==> src/rtl/tree_plru_set_array.sv <==
// tree_plru_set_array: per-set tree pseudo-LRU with registered victim query and sequenced flush.
// Optional define TREE_PLRU_INVALID_FIRST_EN picks the lowest invalid way before the tree.
module tree_plru_set_array #(
  parameter int N_WAYS = 4,
  parameter int N_SETS = 8,
  localparam int BW_WAYS = $clog2(N_WAYS),
  localparam int BW_SETS = $clog2(N_SETS)
) (
  input  logic               clock_i,
  input  logic               resetn_i,
  input  logic               upd_en_i,
  input  logic [BW_SETS-1:0] upd_set_i,
  input  logic [BW_WAYS-1:0] upd_way_i,
  input  logic               qry_en_i,
  input  logic [BW_SETS-1:0] qry_set_i,
`ifdef TREE_PLRU_INVALID_FIRST_EN
  input  logic [N_WAYS-1:0]  valid_i,
  output logic               victim_invalid_o,
`endif
  output logic               victim_valid_o,
  output logic [BW_WAYS-1:0] victim_way_o,
  input  logic               flush_i,
  output logic               ready_o
);
  typedef logic [N_WAYS-2:0] tree_t;
  typedef enum logic {IDLE, SWEEP} state_t;

  tree_t              tree [N_SETS];
  state_t             state, state_nxt;
  logic [BW_SETS-1:0] cnt;
  logic               upd_act, qry_act;
  tree_t              upd_tree, qry_tree;
  logic [BW_WAYS-1:0] walk_way, victim_nxt;

  // Point every node on the path away from the referenced way.
  function automatic tree_t touch(input tree_t t, input logic [BW_WAYS-1:0] way);
    tree_t              r;
    logic [BW_WAYS-1:0] n;
    r = t;
    n = '0;
    for (int k = 0; k < BW_WAYS; k++) begin
      r[n] = ~way[BW_WAYS-1-k];
      n = BW_WAYS'({n, 1'b1} + (BW_WAYS+1)'(way[BW_WAYS-1-k]));
    end
    return r;
  endfunction

  function automatic logic [BW_WAYS-1:0] walk(input tree_t t);
    logic [BW_WAYS-1:0] n, v;
    n = '0;
    v = '0;
    for (int k = 0; k < BW_WAYS; k++) begin
      v[BW_WAYS-1-k] = t[n];
      n = BW_WAYS'({n, 1'b1} + (BW_WAYS+1)'(t[n]));
    end
    return v;
  endfunction

  assign ready_o  = (state == IDLE);
  assign upd_act  = upd_en_i & ready_o;
  assign qry_act  = qry_en_i & ready_o;
  assign upd_tree = touch(tree[upd_set_i], upd_way_i);
  // Same-set update in the query cycle is bypassed so the query sees the new tree.
  assign qry_tree = (upd_act && upd_set_i == qry_set_i) ? upd_tree : tree[qry_set_i];
  assign walk_way = walk(qry_tree);

`ifdef TREE_PLRU_INVALID_FIRST_EN
  logic               any_invalid;
  logic [BW_WAYS-1:0] inv_way;
  always_comb begin
    any_invalid = 1'b0;
    inv_way     = '0;
    for (int i = N_WAYS - 1; i >= 0; i--) begin
      if (!valid_i[i]) begin
        any_invalid = 1'b1;
        inv_way     = BW_WAYS'(i);
      end
    end
  end
  assign victim_nxt = any_invalid ? inv_way : walk_way;
  always_ff @(posedge clock_i or negedge resetn_i) begin
    if (!resetn_i) victim_invalid_o <= 1'b0;
    else if (qry_act) victim_invalid_o <= any_invalid;
  end
`else
  assign victim_nxt = walk_way;
`endif

  always_comb begin
    state_nxt = state;
    if (state == IDLE && flush_i) state_nxt = SWEEP;
    if (state == SWEEP && cnt == BW_SETS'(N_SETS - 1)) state_nxt = IDLE;
  end

  always_ff @(posedge clock_i or negedge resetn_i) begin
    if (!resetn_i) begin
      state <= IDLE;
      cnt   <= '0;
    end else begin
      state <= state_nxt;
      cnt   <= (state == SWEEP) ? cnt + 1'b1 : '0;
    end
  end

  always_ff @(posedge clock_i or negedge resetn_i) begin
    if (!resetn_i) begin
      for (int s = 0; s < N_SETS; s++) tree[s] <= '0;
    end else if (state == SWEEP) begin
      tree[cnt] <= '0;
    end else if (upd_act) begin
      tree[upd_set_i] <= upd_tree;
    end
  end

  always_ff @(posedge clock_i or negedge resetn_i) begin
    if (!resetn_i) begin
      victim_valid_o <= 1'b0;
      victim_way_o   <= '0;
    end else begin
      victim_valid_o <= qry_act;
      if (qry_act) victim_way_o <= victim_nxt;
    end
  end
endmodule

==> config.mk <==
export PLATFORM = asap7
export DESIGN_NAME = tree_plru_set_array
export DESIGN_NICKNAME = d
export VERILOG_FILES = /design/src/rtl/tree_plru_set_array.sv
export SDC_FILE = /design/constraint.sdc
export NUM_CORES = 1
export LEC_CHECK = 0
export ABC_AREA = 1
export BUFFER_PORTS_ARGS = -buffer_cell BUFx4_ASAP7_75t_R
export CELL_PAD_IN_SITES_DETAIL_PLACEMENT = 1
export CELL_PAD_IN_SITES_GLOBAL_PLACEMENT = 2
export CORE_ASPECT_RATIO = 1.2
export CORE_MARGIN = 1.2
export CORE_UTILIZATION = 37
export CORNER = TC
export DETAILED_ROUTE_END_ITERATION = 10
export PLACE_DENSITY_LB_ADDON = 0.1
export REMOVE_ABC_BUFFERS = 1
export SLEW_MARGIN = 40
export SYNTH_ARGS = -nofsm -noshare
export SYNTH_HDL_FRONTEND = slang
export SYNTH_SLANG_ARGS = --single-unit
==> constraint.sdc <==
# times in ps, capacitances in fF
create_clock -name clock_i -period 230 [get_ports clock_i]
set_input_delay 46 -clock clock_i [delete_from_list [all_inputs] [get_ports clock_i]]
set_output_delay 46 -clock clock_i [all_outputs]
set_load 1 [all_outputs]
==> qor.yml, run 1 <==
setup_path:
  end_kind: "flip-flop"
  arrival_ps: 256
  cp-start-kind: "flip-flop"
  cp_slowest_cell: "DFFASRHQNx1"
  r2r-start: "tree[14]"
  worstPathMaxFanout: 8
  worst_path_most_repeated_cell: "AOI21x1"
  crit_path_start: "tree[14]"
  cp.required_ps: 262
  path_class: "flip-flop to flip-flop"
  critPathTopFamily: "compound AO/OA/AOI/OAI gates"
  reg2reg_slack_ps: 7
  cp_slowest_stage_delay_ps: 70
  cp_num_buf_inv: 2
  crit_chain: "INVx1, NAND2x2, AOI21x1, OAI21x1, AOI21x1, AOI21x1, BUFx6f, OAI22x1"
timing:
  layout_min_cycle_time_ps: 223
  max_slew_margin: 0.755
  hold_viol_final: 0
  worst_pin_slew_ps: 78.6
  finalCritPeriodShare: 0.971
  max_freq_mhz: 4480
  finalSetupViolCount: 0
  rsz0062_at_grt: "false"
  skew_ps: 4.41
  final_max_slew_viol_count: 0
  layout_setup_ws_ps: 6.71
synth:
  syn_avg_cell_area_um2: 0.134
  ys_seq_area_frac: 0.374
  ys_top_cells_by_area: "DFFASRHQNx1 (37%), OAI22x1 (11%), NOR2x1 (8.9%)"
  synthCells: 234
  ys_types: 26
  ys_seq_elements: 31
  synth_top_cell_by_area: "DFFASRHQNx1"
  yosys_warnings: 1
  synthArstFlopShare: 1.00
  synthFlopType: "DFFASRHQNx1"
  synth_top_cell_area_share: 0.374
  netlist_area_um2: 31.4
global_route:
  grt_pass1_vias: 2320
  grt_pass1_wl_mm: 1.20
  grt_max_degree: 32
  gr-total-overflow: 0
  grt.total_usage: 0.0741
route:
  wire_per_inst_um: 1.92
  drc_errors: 0
  vias_per_cell: 5.84
  drt_iter0_markers: 20
  drt_wl_total_um: 767
  vias: 2337
  ant_nets: 0
  first_pass_iters: 4
die:
  start_util: 0.386
  dieArea_um2: 135
  fp.dieH_um: 12.5
  ioPinCount: 17
  core_um2: 81.4
  rows: 36
  die_w_um: 10.8
cells_and_area:
  nNetsFinal: 340
  synthToLayoutAreaGrowth_pct: 30.7
  finalNonFillerCells: 400
  layout-drive-gt1-share: 0.320
  diodes: 0
min_path:
  hp-class: "input pin to asynchronous set/reset pin"
placement:
  dp_cells: 382
  portBuffers: 16
  finalWeightedCongestion: 0.577
  dp_hpwl_um: 616
  detailedPlace.worstSlack_ps: -24.1
clock_network:
  path_clk_slew_ps: 32
  htree_levels: 2
  clk_path_buf_depth: 2
  clk_latency_ps: 52
  clk_root_buffer_cell: "BUFx2"
  cts_made_buffers: 5
  cts.sinks: 31
  cts_tree: "built"
pwr:
  powerDensity_nw_per_um2: 17700
  leakage_uw: 0.0324
  ir_worst_vdd_v: 0.00442
run_status:
  outcome: "complete, no violations"
flow_run:
  maxCapViolations: 0
-- report_power, final --
part           switching [uW]  internal, uW  leakage [uW]
combinational             197           177        0.0269
sequential               41.9           198       0.00468
clock                    56.9          55.3      0.000887
-- worst paths after layout --
check                      cells after the start  endpoint
max in group asynchronous                      2  tree[13]
hold reg to reg                                1  tree[18]
setup reg to reg                               8   tree[5]
setup / recovery                               8   tree[5]
min in group clock_i                           2     state
hold / removal                                 2   tree[6]
-- cells by family (layout without fill, tap and decap cells) --
kind of cell           Yosys count  count (layout)  share of synthesized area
AO/OA/AOI/OAI                   75              75                      0.292
XOR/XNOR                         3               3                     0.0153
buffers and inverters           47             111                     0.0928
flip-flops                      31              31                      0.374
other                            1              31                    0.00139
AND/OR/NAND/NOR                 77              77                      0.225
-- synthesized netlist by cell type (3+ instances only) --
cell         count
NOR2x1          32
AOI21x1         14
DFFASRHQNx1     31
AND2x2          11
OAI21x1         23
OAI22x1         23
OR2x2            3
XNOR2x2          3
AO21x1           8
AO32x1           4
NAND2x2          4
INVx2            3
NAND2x1         16
AND3x1           7
INVx1           33
BUFx3            6
-- metal layers --
metal	share of wire	global-route usage	up-vias	routed length (um)
M1	-	-	927	-
M2	0.40	0.158	1343	305
M3	0.54	0.164	56	412
M4	0.040	0.0154	11	31
M5	0.022	0.0197	0	17
M6	0	0	0	0
M7	0	0	-	0
-- cell type report --
class	instances	area, um^2
Fill cell	572	40.3
Multi-Input combinational cell	155	16.9
Sequential cell	31	11.8
Timing Repair Buffer	65	6.39
Tap cell	72	2.10
Inverter	37	1.75
Tie cell	31	1.36
Clock buffer	8	0.787
Timing Repair inverter	1	0.0437
-- repair_timing --
item | CTS | global route
hold buffers | 0 | 1
endpoints found under the hold margin | 0 | 2
setup endpoints to repair | 9 | 19
gates cloned | 0 | 1
gates resized for setup | 1 | 9
setup buffers | 5 | 3
pin swaps | 0 | 2
-- sequential cells by signal, indices dropped and copies added (netlist names) --
name,flops
victim_valid_o,1
tree,24
state,1
cnt,3
victim_way_o,2
-- cells in the final DEF (no fill, tap or decap), drive strengths merged --
| master | count |
|---|---|
| BUF | 73 |
| INV | 38 |
| NOR2 | 32 |
| DFFASRHQN | 31 |
| TIEHI | 31 |
| OAI21 | 23 |
| OAI22 | 23 |
| NAND2 | 20 |
| AOI21 | 14 |
| AND2 | 11 |
| AO21 | 8 |
| AND3 | 7 |
| AO32 | 4 |
| OR2 | 3 |
| XNOR2 | 3 |
| OA21 | 2 |
| OR3 | 2 |
| NOR3 | 1 |
| AND4 | 1 |
| AO22 | 1 |
-- per-stage QoR --
| step | hold slack (ps) | TNS, ps | total power [uW] | cell area (um^2) | util |
|---|---|---|---|---|---|
| 2_1_floorplan | 24.8 | -362 | 477 | 31.5 | - |
| 3_3_place_gp | 57.3 | -369 | 593 | 39.1 | 0.480 |
| 3_5_place_dp | 57.9 | -398 | 595 | 39.1 | 0.480 |
| 4_1_cts | 2.27 | -7.24 | 714 | 40.4 | 0.496 |
| 5_1_grt | 14.7 | 0 | 755 | 41.1 | 0.505 |
| 6_report | 17.2 | 0 | 726 | 41.1 | 0.505 |
-- worst reg2reg max path, stage by stage, from the launching register on --
cell and delay (ps):
DFFASRHQNx1 70, INVx1 22, NAND2x2 11, AOI21x1 13, OAI21x1 13, AOI21x1 19
AOI21x1 14, BUFx6f 25, OAI22x1 17
Power figures use the tool's default switching activity.
==> run 2: changes to the inputs <==
--- a/config.mk
+++ b/config.mk
@@ -5,13 +5,12 @@
 export SDC_FILE = /design/constraint.sdc
 export NUM_CORES = 1
 export LEC_CHECK = 0
-export ABC_AREA = 1
 export BUFFER_PORTS_ARGS = -buffer_cell BUFx4_ASAP7_75t_R
 export CELL_PAD_IN_SITES_DETAIL_PLACEMENT = 1
 export CELL_PAD_IN_SITES_GLOBAL_PLACEMENT = 2
 export CORE_ASPECT_RATIO = 1.2
 export CORE_MARGIN = 1.2
-export CORE_UTILIZATION = 37
+export CORE_UTILIZATION = 36
 export CORNER = TC
 export DETAILED_ROUTE_END_ITERATION = 10
 export PLACE_DENSITY_LB_ADDON = 0.1
==> constraint.sdc (replaced) <==
# times in ps, capacitances in fF
create_clock -name clock_i -period 230 [get_ports clock_i]
set_input_delay 11.5 -clock clock_i [delete_from_list [all_inputs] [get_ports clock_i]]
set_output_delay 11.5 -clock clock_i [all_outputs]
set_load 1 [all_outputs]
==> qor.yml, run 2 <==
route:
  vias_per_cell: 5.98  # +2.3%
  wire_per_inst_um: 1.81  # -5.6%
  ant_nets: 0  # unchanged
  drt_iter0_markers: 31  # +55%
  drc_errors: 0  # unchanged
  drt_wl_total_um: 726  # -5.3%
  first_pass_iters: 2  # -2
  vias: 2397  # +2.6%
cells_and_area:
  nNetsFinal: 341  # +0.29%
  synthToLayoutAreaGrowth_pct: 34.7
  reg_top3: "tree x24, cnt x3, victim_way_o x2"
  finish.utilization: 0.500  # -0.00466
  mostFrequentLayoutCell: "BUFx3"
  layout_common_cells: "BUFx3 (53), INVx1 (32), DFFASRHQNx1 (31), TIEHIx1 (31), OA21x2 (28)"
  diodes: 0  # unchanged
  largest_register_ffs: 24  # unchanged
  largest_register: "tree"
  layout-drive-gt1-share: 0.453  # +0.133
synth:
  yosys_warnings: 1  # unchanged
  ys_seq_area_frac: 0.397  # +0.0228
  netlist_area_um2: 29.6  # -5.8%
  synth_top_cell_by_area: "DFFASRHQNx1"
  synth_common_cells: "INVx1 (32), DFFASRHQNx1 (31), OA21x2 (28)"
  syn_avg_cell_area_um2: 0.131  # -2.4%
  synth_top_cell_area_share: 0.397  # +0.0228
  ys_top_cells_by_area: "DFFASRHQNx1 (40%), OA21x2 (9.7%), OAI21x1 (8.7%)"
  synthArstFlopShare: 1.00  # unchanged
  synthFlopType: "DFFASRHQNx1"
  synthCells: 226  # -3.4%
  ys_seq_elements: 31  # unchanged
  yosysMostFrequentCell: "INVx1"
  ys_types: 22  # -15%
placement:
  dp_hpwl_um: 552  # -10%
  detailedPlace.worstSlack_ps: -31.8  # -7.64 ps
  finalWeightedCongestion: 0.532  # -7.8%
  portBuffers: 16  # unchanged
setup_path:
  end_kind: "flip-flop"
  cp.required_ps: 277  # +14 ps
  worstPathMaxFanout: 2  # -6
  arrival_ps: 313  # +58 ps
  cp-start-kind: "flip-flop"
  path_class: "flip-flop to flip-flop"
global_route:
  grt_pass1_wl_mm: 1.15  # -4.3%
  grt_pass1_vias: 2285  # -1.5%
  gr-total-overflow: 0  # unchanged
  grt_max_degree: 32  # unchanged
  grt.total_usage: 0.0699  # -0.00421
clock_network:
  htree_levels: 2  # unchanged
  cts_made_buffers: 5  # unchanged
  path_clk_slew_ps: 32  # about the same
  clk_root_buffer_cell: "BUFx2"
  clk_latency_ps: 51  # about the same
  cts_tree: "built"
  clk_path_buf_depth: 2  # unchanged
  cts.sinks: 31  # unchanged
die:
  dieArea_um2: 132  # -2.5%
  die_w_um: 10.7  # -1.2%
  rows: 36  # unchanged
  fp.dieH_um: 12.3  # -1.3%
  ioPinCount: 17  # unchanged
  core_um2: 79.8  # -1.9%
  start_util: 0.371  # -0.0150
timing:
  final_max_slew_viol_count: 0  # unchanged
  worst_pin_slew_ps: 147  # +68.5 ps
  max_slew_margin: 0.540  # -0.214
  skew_ps: 4.40  # -0.0117 ps
  max_freq_mhz: 3750  # -16%
  layout_min_cycle_time_ps: 267  # +43.3 ps
  fin_hold_ws_ps: 16.4  # -0.752 ps
  layout_setup_ws_ps: -36.6  # -43.3 ps
  finalCritPeriodShare: 1.16  # +0.188
  hold_viol_final: 0  # unchanged
  rsz0062_at_grt: "true"
  finalSetupViolCount: 18  # +18
pwr:
  ir_worst_vdd_v: 0.00434  # -1.9%
  leakage_uw: 0.0343  # +5.7%
  powerDensity_nw_per_um2: 23100  # +31%
flow_run:
  maxCapViolations: 0  # unchanged
min_path:
  hp-class: "input pin to asynchronous set/reset pin"
run_status:
  outcome: "complete, but fails checks"
  violations: "setup timing"
[run 2: critical path: stages (launching register included)]
cell and delay (ps):
DFFASRHQNx1 66, NAND2x1 11, OA211x2 38, OR4x1 38
OA211x2 37, OR4x1 36, OA211x2 36
[run 2: routing by layer]
layer	track usage	up-vias	wire (um)
M6	0	0	0
M1	-	943	-
M2	0.157	1370	304
M7	0	-	0
M5	0.0149	0	11
M3	0.148	73	373
M4	0.0168	11	36
[run 2: cells by family after synthesis]
kind of cell | synth area share
other cells | 0.00148
buf+inv | 0.0886
simple gates | 0.206
compound gates | 0.280
xor+xnor | 0.0271
flops | 0.397
[run 2: where the power goes]
part	internal (uW)	switching [uW]
Clock	55.3	56.1
Sequential	242	55.6
Combinational	304	209
Total	601	321
[run 2: final cells by class]
class	count	area [um^2]
inverters	32	1.40
clock buffers	8	0.787
tie cells	31	1.36
flip-flops and latches	31	11.8
repair buffers	78	7.22
fillers	600	39.9
multi-input cells	149	15.3
well taps	72	2.10
[run 2: path summary, 6_finish.rpt]
kind / cells after the start / from / slack, ps / to
worst max register to register: 6 / tree[12] / -37 / victim_way_o[0]
max in group asynchronous: 3 / resetn_i / 179 / tree[11]
worst min-delay path: 3 / resetn_i / 16 / tree[13]
worst min register to register: 2 / victim_way_o[1] / 72 / victim_way_o[1]
min in group clock_i: 4 / qry_en_i / 18 / victim_valid_o
worst max-delay path: 6 / tree[12] / -37 / victim_way_o[0]
[run 2: through the flow]
stage	power, uW	cell area, um^2	TNS [ps]	std cells
after CTS	915	39.5	-398	397
final	922	39.9	-385	401
after global placement	783	38.0	-367	380
after global routing	960	39.9	-538	401
after floorplan	606	29.7	-43.3	243
after detailed placement	788	38.0	-355	380
[run 2: timing repair]
action	in CTS	in global routing
gates resized for setup	3	3
hold buffers	4	1
pin swaps	10	14
endpoints found under the hold margin	33	1
setup buffers	5	3
setup endpoints to repair	21	23
==> run 3: changes to the inputs <==
--- a/config.mk
+++ b/config.mk
@@ -13,7 +13,7 @@
 export CORE_UTILIZATION = 36
 export CORNER = TC
 export DETAILED_ROUTE_END_ITERATION = 10
-export PLACE_DENSITY_LB_ADDON = 0.1
+export PLACE_DENSITY = 0.74
 export REMOVE_ABC_BUFFERS = 1
 export SLEW_MARGIN = 40
 export SYNTH_ARGS = -nofsm -noshare
==> qor.yml, run 3 (same netlist as run 2, synthesis figures left out) <==
global_route:
  grt_pass1_wl_mm: 1.13  # -1.7%
  grt.total_usage: 0.0682  # -0.00171
  gr-total-overflow: 0  # unchanged
  grt_max_degree: 32  # unchanged
  grt_pass1_vias: 2289  # +0.18%
route:
  m3_length_um: 352  # -5.6%
  vias: 2392  # -0.21%
  first_pass_iters: 4  # +2
  vias_per_cell: 6.07  # +1.6%
  m2_length_um: 295  # -3.0%
  drt_wl_total_um: 698  # -3.9%
  ant_nets: 0  # unchanged
  drc_errors: 0  # unchanged
  wire_per_inst_um: 1.77  # -2.1%
  wl_m4_um: 40  # +11%
  drt_iter0_markers: 43  # +39%
die:
  fp.dieH_um: 12.3  # unchanged
  rows: 36  # unchanged
  dieArea_um2: 132  # unchanged
  start_util: 0.371  # unchanged
  ioPinCount: 17  # unchanged
  die_w_um: 10.7  # unchanged
  core_um2: 79.8  # unchanged
timing:
  tns_ps: -317  # +68.0 ps
  hold_viol_final: 0  # unchanged
  skew_ps: 4.18  # -0.226 ps
  fin_hold_ws_ps: 4.69  # -11.7 ps
  final_max_slew_viol_count: 0  # unchanged
  finalCritPeriodShare: 1.14  # -0.0185
  max_slew_margin: 0.540  # -0.000569
  layout_setup_ws_ps: -32.3  # +4.25 ps
  layout_min_cycle_time_ps: 262  # -4.25 ps
  rsz0062_at_grt: "true"
  max_freq_mhz: 3810  # +1.6%
  worst_pin_slew_ps: 147  # +0.182 ps
  finalSetupViolCount: 17  # -1
flow_run:
  maxCapViolations: 0  # unchanged
pwr:
  combPwrFrac: 0.573  # +0.017
  p_clk_frac: 0.087  # -0.034
  p_int_uw: 568  # -5.5%
  ir_worst_vdd_v: 0.00414  # -4.6%
  seqPwrFrac: 0.340  # +0.017
  leakage_uw: 0.0331  # -3.5%
  p_switching_uw: 315  # -1.9%
  p_sw_frac: 0.357  # +0.00846
  powerDensity_nw_per_um2: 22700  # -2.0%
clock_network:
  cts_tree: "built"
  cts.sinks: 31  # unchanged
  path_clk_slew_ps: 28  # -3 ps
  clk_path_buf_depth: 2  # unchanged
  htree_levels: 2  # unchanged
  cts_made_buffers: 5  # unchanged
  clk_root_buffer_cell: "BUFx2"
  clk_latency_ps: 50  # -2 ps
min_path:
  worstHoldStart: "flush_i"
  hp-class: "input pin to flip-flop"
  hold_path_depth: 3
  whs_endpoint: "state"
cells_and_area:
  nNetsFinal: 336  # -1.5%
  largest_register_ffs: 24  # unchanged
  synthToLayoutAreaGrowth_pct: 31.7
  finish.utilization: 0.489  # -0.0113
  reg_top3: "tree x24, cnt x3, victim_way_o x2"
  largest_register: "tree"
  layout_common_cells: "BUFx3 (51), INVx1 (32), DFFASRHQNx1 (31), TIEHIx1 (31), OA21x2 (28)"
  layout-drive-gt1-share: 0.438  # -0.0150
  mostFrequentLayoutCell: "BUFx3"
  diodes: 0  # unchanged
setup_path:
  end_kind: "flip-flop"
  r2r-start: "tree[12]"
  cp.required_ps: 275  # about the same
  cp-start-kind: "flip-flop"
  r2r-end: "victim_way_o[0]"
  arrival_ps: 308  # -5 ps
  reg2reg_slack_ps: -32  # +4 ps
  path_class: "flip-flop to flip-flop"
  worstRegToRegCells: 6  # unchanged
  worstPathMaxFanout: 2  # unchanged
placement:
  portBuffers: 16  # unchanged
  dp_hpwl_um: 540  # -2.2%
  finalWeightedCongestion: 0.532  # about the same
run_status:
  violations: "setup timing"
  outcome: "complete, but fails checks"
==> run 3: changes by cell type in the layout (fill, tap and decap cells not counted) <==
cell    delta
AND4x2     -1
BUFx2      -1
BUFx6f     -2
BUFx3      -2
BUFx8      -2
AND4x1     +1
==> run 3: cell type report <==
| class | instances | area, um^2 |
|---|---|---|
| clock buffer | 6 | 0.437 |
| fill | 588 | 40.8 |
| inverter | 32 | 1.40 |
| multi-input combinational | 149 | 15.3 |
| sequential | 31 | 11.8 |
| tap | 72 | 2.10 |
| tie | 31 | 1.36 |
| timing repair buffer | 73 | 6.68 |
==> run 3: worst max-delay path by stage <==
stage / depth (start not counted) / to / start
finish: 6 / victim_way_o[0] / tree[12]
global route: 6 / victim_way_o[0] / tree[4]
CTS: 6 / victim_way_o[0] / tree[12]
detailed placement: 8 / victim_way_o[0] / qry_set_i[1]
global placement: 6 / victim_way_o[0] / tree[4]
floorplan: 6 / victim_way_o[0] / tree[4]
==> run 3: timing repair <==
item,CTS,global route
resized for setup,2,3
endpoints found under the hold margin,33,0
pin swaps,12,10
hold buffers,4,0
endpoints found under the setup margin,20,23
setup buffers,6,1
==> run 3: per-stage QoR <==
stage	power (uW)	setup slack, ps	area (um^2)	instances
after floorplan	606	-31.6	29.7	243
after global placement	783	-28.7	37.6	377
after detailed placement	786	-30.5	37.6	377
after CTS	884	-31.8	38.9	393
after global routing	922	-35.6	39.0	394
final	883	-32.3	39.0	394
==> run 3: power by group through the flow <==
| stage | clock network [uW] | registers (uW) | logic, uW |
|---|---|---|---|
| floorplan | 0 | 318 | 288 |
| global placement | 0 | 305 | 478 |
| detailed placement | 0 | 306 | 480 |
| CTS | 79.6 | 301 | 503 |
| global route | 83.9 | 306 | 532 |
| finish | 77.3 | 300 | 506 |
==> run 3: routing by layer <==
metal  up-vias  part of all wire  track usage
M7           -                 0            0
M6           0                 0            0
M5           0             0.013       0.0149
M4           8             0.057       0.0161
M3          81              0.50        0.142
M2        1372              0.42        0.156
M1         931                 -            -
==> run 3: worst max-delay path: stages, from the launching register on <==
cell	delay [ps]
DFFASRHQNx1	65
NAND2x1	11
OA211x2	38
OR4x1	37
OA211x2	36
OR4x1	35
OA211x2	35
